==> config.mk <==
export PLATFORM = ihp-sg13g2
export DESIGN_NAME = grng_sample_collector
export DESIGN_NICKNAME = d
export VERILOG_FILES = /design/src/rtl/grng_pkg.sv /design/src/rtl/grng_sample_fifo.sv /design/src/rtl/grng_sample_collector.sv
export SDC_FILE = /design/constraint.sdc
export NUM_CORES = 1
export LEC_CHECK = 0
export BUFFER_PORTS_ARGS = -buffer_cell sg13g2_buf_2
export CAP_MARGIN = 0
export CELL_PAD_IN_SITES_DETAIL_PLACEMENT = 1
export CELL_PAD_IN_SITES_GLOBAL_PLACEMENT = 1
export CORE_ASPECT_RATIO = 1.4
export CORE_MARGIN = 22
export CORE_UTILIZATION = 46
export DETAILED_ROUTE_END_ITERATION = 8
export PLACE_DENSITY = 0.89
export SYNTH_ARGS = -nofsm -noshare
export SYNTH_HDL_FRONTEND = slang
export SYNTH_SLANG_ARGS = --single-unit
==> constraint.sdc <==
create_clock -name clk -period 1.4 [get_ports clk]
set_input_delay 0.21 -clock clk [delete_from_list [all_inputs] [get_ports clk]]
set_output_delay 0.21 -clock clk [all_outputs]
set_load 0.01 [all_outputs]
==> src/rtl/grng_pkg.sv <==
// Shared definitions for the Gaussian RNG datapath: Q7.28 sample format and
// the ziggurat tail-classification helper.
package grng_pkg;

    localparam int Q_W    = 36;
    localparam int Q_FRAC = 28;
    localparam int IDX_W  = 8;

    // A candidate belongs to the tail path when it came from the base strip
    // (rect_idx 0) or while the tail sampler is still iterating.
    function automatic logic is_tail(input logic [IDX_W-1:0] idx, input logic do_while);
        return (idx == '0) || do_while;
    endfunction

endpackage

==> src/rtl/grng_sample_fifo.sv <==
// DEPTH-entry sample FIFO: synchronous write, asynchronous fall-through read,
// occupancy count exported so the collector can compute back-pressure.
module grng_sample_fifo #(
    parameter int DEPTH = 16,
    parameter int LOG2D = 4,
    parameter int W     = 36
) (
    input  logic             clk,
    input  logic             rst_n,
    input  logic             push,
    input  logic [W-1:0]     push_data,
    input  logic             pop,
    output logic [W-1:0]     pop_data,
    output logic [LOG2D:0]   count
);

    localparam logic [LOG2D:0] FULL = DEPTH[LOG2D:0];

    logic [W-1:0]     mem [DEPTH];
    logic [LOG2D-1:0] wr_ptr;
    logic [LOG2D-1:0] rd_ptr;
    logic             wr_en;
    logic             rd_en;

    // A push into a full FIFO is only accepted when a pop frees the slot in the same cycle.
    assign rd_en    = pop && (count != '0);
    assign wr_en    = push && ((count != FULL) || rd_en);
    assign pop_data = mem[rd_ptr];

    always_ff @(posedge clk) begin
        if (wr_en) begin
            mem[wr_ptr] <= push_data;
        end
    end

    always_ff @(posedge clk or negedge rst_n) begin
        if (!rst_n) begin
            wr_ptr <= '0;
            rd_ptr <= '0;
            count  <= '0;
        end else begin
            if (wr_en) wr_ptr <= wr_ptr + 1'b1;
            if (rd_en) rd_ptr <= rd_ptr + 1'b1;
            case ({wr_en, rd_en})
                2'b10:   count <= count + 1'b1;
                2'b01:   count <= count - 1'b1;
                default: count <= count;
            endcase
        end
    end

endmodule

==> src/rtl/grng_sample_collector.sv <==
// Pairs each issued ziggurat candidate with the decision registered one cycle
// later, queues accepted samples and keeps accept/reject/tail statistics.
module grng_sample_collector
    import grng_pkg::*;
#(
    parameter int DEPTH = 16,
    parameter int LOG2D = 4,
    parameter int CNT_W = 32
) (
    input  logic             clk,
    input  logic             rst_n,
    input  logic             in_valid,
    input  logic [IDX_W-1:0] in_rect_idx,
    input  logic [Q_W-1:0]   in_mult_value,
    input  logic             op_tail_case,
    input  logic             op_do_while,
    input  logic             op_reject,
    input  logic [Q_W-1:0]   op_value,
    output logic             in_ready,
    output logic             m_valid,
    input  logic             m_ready,
    output logic [Q_W-1:0]   m_data,
    output logic [CNT_W-1:0] acc_cnt,
    output logic [CNT_W-1:0] rej_cnt,
    output logic [CNT_W-1:0] tail_cnt
);

    localparam int               READY_LIM = DEPTH - 2;
    localparam logic [LOG2D+1:0] READY_MAX = READY_LIM[LOG2D+1:0];

    logic             pend_v;
    logic             pend_tail;
    logic [Q_W-1:0]   pend_x;
    logic [LOG2D:0]   count;
    logic             issue;
    logic             push;
    logic             pop;
    logic [Q_W-1:0]   push_data;
    logic [Q_W-1:0]   fifo_data;
    logic             unused_tail_case;

    // Handshakes: a candidate transfers when in_valid && in_ready, a sample
    // when m_valid && m_ready, both on the rising clock edge; neither ready
    // depends combinationally on its own valid.
    // in_ready reserves room for the pending decision plus the one issued now.
    assign in_ready  = ({1'b0, count} + {{(LOG2D + 1){1'b0}}, pend_v}) <= READY_MAX;
    assign issue     = in_valid && in_ready;
    assign push      = pend_v && (pend_tail ? !op_do_while : !op_reject);
    assign push_data = pend_tail ? op_value : pend_x;
    assign m_valid   = (count != '0);
    assign pop       = m_valid && m_ready;
    assign m_data    = m_valid ? fifo_data : '0;

    // The decision unit's tail flag is implied by rect_idx/do_while already.
    assign unused_tail_case = op_tail_case;

    grng_sample_fifo #(
        .DEPTH (DEPTH),
        .LOG2D (LOG2D),
        .W     (Q_W)
    ) u_fifo (
        .clk       (clk),
        .rst_n     (rst_n),
        .push      (push),
        .push_data (push_data),
        .pop       (pop),
        .pop_data  (fifo_data),
        .count     (count)
    );

    always_ff @(posedge clk or negedge rst_n) begin
        if (!rst_n) begin
            pend_v    <= 1'b0;
            pend_tail <= 1'b0;
            pend_x    <= '0;
            acc_cnt   <= '0;
            rej_cnt   <= '0;
            tail_cnt  <= '0;
        end else begin
            pend_v <= issue;
            if (issue) begin
                pend_tail <= is_tail(in_rect_idx, op_do_while);
                pend_x    <= in_mult_value;
            end
            if (push) acc_cnt <= acc_cnt + 1'b1;
            if (push && pend_tail) tail_cnt <= tail_cnt + 1'b1;
            if (pend_v && !pend_tail && op_reject) rej_cnt <= rej_cnt + 1'b1;
        end
    end

    a_no_issue_when_busy : assert property (@(posedge clk) disable iff (!rst_n) !(in_valid && !in_ready));

endmodule
; Word-level counts from Yosys, hierarchy flattened
; Memories as Yosys holds them, arrays and structs flattened.
; Cells that the tools add are included.
[totals]
ff_bits = 147
ramBits = 576
inputBits = 87
out_inout_bits = 134
word_cells = 44
n_memories = 1
[mem_list]
columns = name, depth, width, rd, rd_clocked_by_memory_dff, write_ports, line_no
row1 = u_fifo.mem, 16, 36, 1, 0, 1, grng_sample_fifo.sv:19  ; logic [W-1:0] mem [DEPTH];
[op_classes]
addsub = 8
magnitude_cmp = 1
n_eq_ne = 3
muxes = 6
n_reduce_logical = 16
[ops]
columns = operator, n
row1 = $add 32x1->32 const B, 3
row2 = $mux 36, 2
row3 = $pmux 5 s2, 1
row4 = $add 4x1->4 const B, 2
row5 = $logic_and 1x1->1, 8
row6 = $logic_not 8->1, 1
row7 = $add 5x1->6, 1
row8 = $le 6x4->1 const B, 1
row9 = $add 5x1->5 const B, 1
row10 = $ne 5x5->1 const B, 1
row11 = $reduce_bool 5->1, 1
row12 = $sub 5x1->5 const B, 1
row13 = $logic_not 1->1, 3
row14 = $mux 1, 3
row15 = $eq 2x1->1 const B, 1
row16 = $eq 2x2->1 const B, 1
row17 = $logic_or 1x1->1, 2
row18 = $reduce_bool 2->1, 1

; Longest topological paths before layout
[logic_depth]
word_depth = 7
mapped_depth = 11
depth_no_buf = 5

; Hierarchy
; From an unflattened synthesis, not the netlist that was laid out.
[unflattened]
cells_unflattened = 2488
hier_area_um2 = 62949.7
[by_module_without_submodules]
columns = module, instances, cells_each, area_each_um2, seq_area_each_um2
row1 = grng_sample_fifo, 1, 1950, 51491.8, 28854.4
row2 = grng_sample_collector, 1, 538, 11457.9, 6564.5

; Worst setup path before layout
; OpenSTA, ideal clock, no wires.
[synth_timing]
path_kind = reg2reg
startpoint = register pend_tail
endpoint = memory u_fifo.mem[15][35]
setup_ps = 130
arrival_ps = 1267
required_ps = 1270
setup_slack_ps = 3
stages_incl_launch_ff = 11
n_path_buf = 6
synth_period_minus_slack_ps = 1397
path_cell_list = dfrbpq_1 buf_8 mux2_1 buf_4 or2_1 buf_4 buf_8 or4_2 buf_16 buf_16 o21ai_1
[synth_via]
elab_chain_len = 5
word_cells_on_any_way = 6
cone_classes = 4 x mux / 2 x reduce/logical
[synth_lines]
columns = item, line_no
row1 = "start, declared", grng_sample_collector.sv:32  ; logic pend_tail;
row2 = "start signal, assigned", grng_sample_collector.sv:82  ; pend_tail <= is_tail(in_rect_idx, op_do_while);
row3 = $mux 1, grng_sample_collector.sv:48  ; assign push = pend_v && (pend_tail ? !op_do_while : !op_reject);
row4 = $logic_and 1x1->1, grng_sample_collector.sv:48
row5 = $logic_and 1x1->1, grng_sample_fifo.sv:27  ; assign wr_en = push && ((count != FULL) || rd_en);
row6 = $mux 1, grng_sample_fifo.sv:31  ; if (wr_en) begin
row7 = $mux 1 (not written as such), grng_sample_fifo.sv:32  ; mem[wr_ptr] <= push_data;
row8 = "end, declared", grng_sample_fifo.sv:19
; Parallel ways exist; a longest one is shown, timed or not.

; Worst setup path in the final report
[layout_timing]
startpoint = register u_fifo.rd_ptr[0]
endpoint = output port m_data[16]
[layout_via]
elab_chain_len = 2
[layout_lines]
columns = item, line_no
row1 = "start, declared", grng_sample_fifo.sv:21  ; logic [LOG2D-1:0] rd_ptr;
row2 = "start signal, assigned", grng_sample_fifo.sv:43  ; if (rd_en) rd_ptr <= rd_ptr + 1'b1;
row3 = $mem_v2 16x36, --
row4 = $mux 36, grng_sample_collector.sv:52  ; assign m_data = m_valid ? fifo_data : '0;
row5 = "end, declared", grng_sample_collector.sv:22  ; output logic [Q_W-1:0] m_data,
; No other way between the ends.

==> flow_summary.toml <==
[cells_and_area]
areaGrowthSynthToFinish_pct = 40.4
mostFrequentLayoutCell = "dfrbpq_1"
layout.nets = 4399
num_antenna_cells = 0
final_layout_size_suffix_gt1_share_pct = 30.4
stdcell_count = 4316
layout_common_cells = "dfrbpq_1, tiehi, o21ai_1, buf_16, buf_2"

[grt]
grt_pass1_vias = 30900
grt_pass1_wl_um = 294000
grt_usage_pct = 15.5
antenna_found_initial = 0
grt_overflow = 0
grt_max_degree = 17

[synthesis]
synth_area_um2 = 63100
synth.area.top_cells = "dfrbpq_1, mux4_1, a21oi_1"
synth_area_leader_cell = "dfrbpq_1"
avgSynthCellArea_um2 = 21.7
synth_seq_area_share_pct = 56.2
synth_xor_area_share_pct = 2.49
synthFlopType = "dfrbpq_1"
ys_types = 34
synth_top_area_share_pct = 56.2
synth_compound_area_share_pct = 9.67
syn_inst = 2909
ys_ff_latch = 723
yosys_warnings = 1
synth_mux_area_share_pct = 11.4
synth_simple_gate_area_share_pct = 10.9
synth_comb_area_leader = "multiplexers"

[floorplan]
die_h_um = 482
start_util_pct = 46.4
die_area_um2 = 172000
coreArea_um2 = 136000
die_x_um = 357
tap_cells = 0
io_pins = 221
placementRows = 115

[setup_path]
r2r-start = "u_fifo.count[0]$_DFFE_PN0P_"
reg2reg_depth = 12
reg2reg_to = "u_fifo.mem[13][27]$_DFFE_PP_"
cpMostUsedCell = "mux4_1"
path_delay_family = "multiplexers"
path_cells = "buf_8 -> buf_16 -> buf_1 -> mux4_1 -> mux4_1 -> and2_2 -> buf_2"
cp.required_ns = 1.19
critPathMaxStageDelay_ns = 0.30
critPathBufInv = 4
arrival_ns = 1.74
crit_path_max_fanout = 8
cp-start-kind = "flop"
path_class = "flop to output port"
cp-end-kind = "output port"
critPathSlowestCell = "mux4_1"
reg2reg_slack_ns = -0.39

[outcome]
status = "finished with violations"
violations = "max-fanout violations, negative setup slack"

[sta]
setup-violations-final = 696
drv_fanout = 1
layout_setup_ws_ns = -0.547
fin_crit_sh_pct = 139
hold_viol_final = 0
relSlewSlack_pct = 83.9
rsz0062_at_grt = "yes"
fmax_ghz = 0.514
drv_slew = 0
fin_skew_ns = 0.0289
fin_crit_ns = 1.95
tightest_slew_ns = 0.404

[placement]
post-dp-hpwl_um = 110000
pre_cts_slack_ns = -0.377
dp_cells = 3938
port_buffers = 219
place.gp.congestion = 0.526

[power_and_ir_drop]
power_uw = 99000
ir_drop_mv = 68.0
cellLeakagePower_uw = 3.40
power.density_nw_per_um2 = 1120

[cts]
numCtsBuffers = 108
h-tree-depth = 4
clk_latency_ns = 0.38
path_clk_slew_ns = 0.03
cts_sinks = 723
cts-root-buf = "buf_16"
clockBufferDepth = 3
cts_tree = "done"

[run]
drv_cap = 0

[route]
num_vias = 33900
dr.pass1.iters = 7
drt_wl_total_um = 245000
drc_errors = 0
ant_nets = 0
vias_per_cell = 7.85
drtIter0Drc = 3912
routedWlPerCell_um = 56.8

[worst_hold_path]
hold_class = "input pin to flop"
min_delay_path_depth = 2
min_to = "pend_x[32]$_DFFE_PN0P_"
hp-start = "in_mult_value[32]"
[per-layer routing]
| metal | GRT usage [%] | up-vias | wire (um) |
|---|---|---|---|
| Metal5 | 0 | - | 350 |
| Metal4 | 4.24 | 59 | 42100 |
| Metal3 | 18.0 | 3255 | 79400 |
| Metal2 | 43.0 | 17500 | 123000 |
| Metal1 | - | 13100 | - |
[cells by family (layout without fill, tap and decap cells)]
| kind of cell | after synthesis | after routing |
|---|---|---|
| xor gates and xnor gates | 108 | 108 |
| and+or+nand+nor | 844 | 844 |
| DFF | 723 | 723 |
| AOI/OAI and AO/OA | 672 | 672 |
| muxes | 218 | 218 |
| buffers and inverters | 343 | 1175 |
| other | 1 | 576 |
[cell usage after synthesis, types with 2 or more instances]
cell,number
dfrbpq_1,723
mux2_1,55
nor2_1,304
and4_1,3
buf_2,96
or2_1,2
and2_1,29
nor3_1,10
nor4_2,11
nor3_2,3
or4_2,8
nor2b_1,38
a21oi_1,346
nand3_1,30
or4_1,4
inv_1,16
buf_8,78
xor2_1,26
nand4_1,29
nand2b_1,22
mux4_1,163
buf_4,21
nor4_1,6
xnor2_1,82
nand3b_1,3
nand2_1,331
buf_1,84
and3_1,9
o21ai_1,325
buf_16,48
[flip-flops by register name, indices dropped and copies added (netlist names)]
signal and cells:
pend_v 1, acc_cnt 32, pend_x 36, u_fifo.wr_ptr 4, rej_cnt 32, tail_cnt 32
u_fifo.mem 576, pend_tail 1, u_fifo.rd_ptr 4, u_fifo.count 5
[worst max path at each step]
stage / start / endpoint / slack, ns / cells past startpoint
2_1_floorplan: pend_tail$_DFFE_PN0P_ / u_fifo.mem[15][35]$_DFFE_PP_ / 0.003 / 10
3_3_place_gp: pend_tail$_DFFE_PN0P_ / u_fifo.mem[7][15]$_DFFE_PP_ / -0.13 / 9
3_5_place_dp: op_reject / u_fifo.mem[0][26]$_DFFE_PP_ / -0.38 / 10
4_1_cts: u_fifo.rd_ptr[0]$_DFFE_PN0P_ / m_data[26] / -0.50 / 8
5_1_grt: u_fifo.rd_ptr[0]$_DFFE_PN0P_ / m_data[16] / -0.74 / 7
6_report: u_fifo.rd_ptr[0]$_DFFE_PN0P_ / m_data[16] / -0.55 / 7
[stage by stage]
step / utilization [%] / hold slack, ns / cell area (um2) / setup TNS (ns)
6_report: 65.2 / 0.0736 / 88500 / -133.82
5_1_grt: 65.2 / 0.00117 / 88500 / -193.44
4_1_cts: 62.0 / 0.000186 / 84200 / -50.40
3_5_place_dp: 53.1 / 0.277 / 72200 / -59.50
3_3_place_gp: 53.1 / 0.266 / 72100 / -33.74
2_1_floorplan: - / 0.262 / 67200 / 0
[cell type report]
class | instances | area [um2]
Clock buffer | 114 | 5170
Tie cell | 576 | 4180
Multi-Input combinational cell | 1842 | 23400
Inverter | 16 | 87.1
Sequential cell | 723 | 35400
Timing Repair Buffer | 1045 | 20200
Fill cell | 7412 | 47300
[timing repair]
item | 4_1_cts | 5_1_grt
gates resized for setup | 586 | 413
setup buffers | 129 | 138
gates cloned | 0 | 0
setup endpoints to repair | 614 | 720
pin swaps | 60 | 89
hold endpoints to repair | 30 | 3
hold buffers | 30 | 3
[power by group]
| group | total (uW) | internal (uW) | switching (uW) |
|---|---|---|---|
| logic | 35700 | 17600 | 18100 |
| registers | 44000 | 38900 | 5090 |
| clock network | 19300 | 11800 | 7470 |
| total | 99000 | 68400 | 30700 |
No activity file was read; power rests on OpenSTA's default activity.
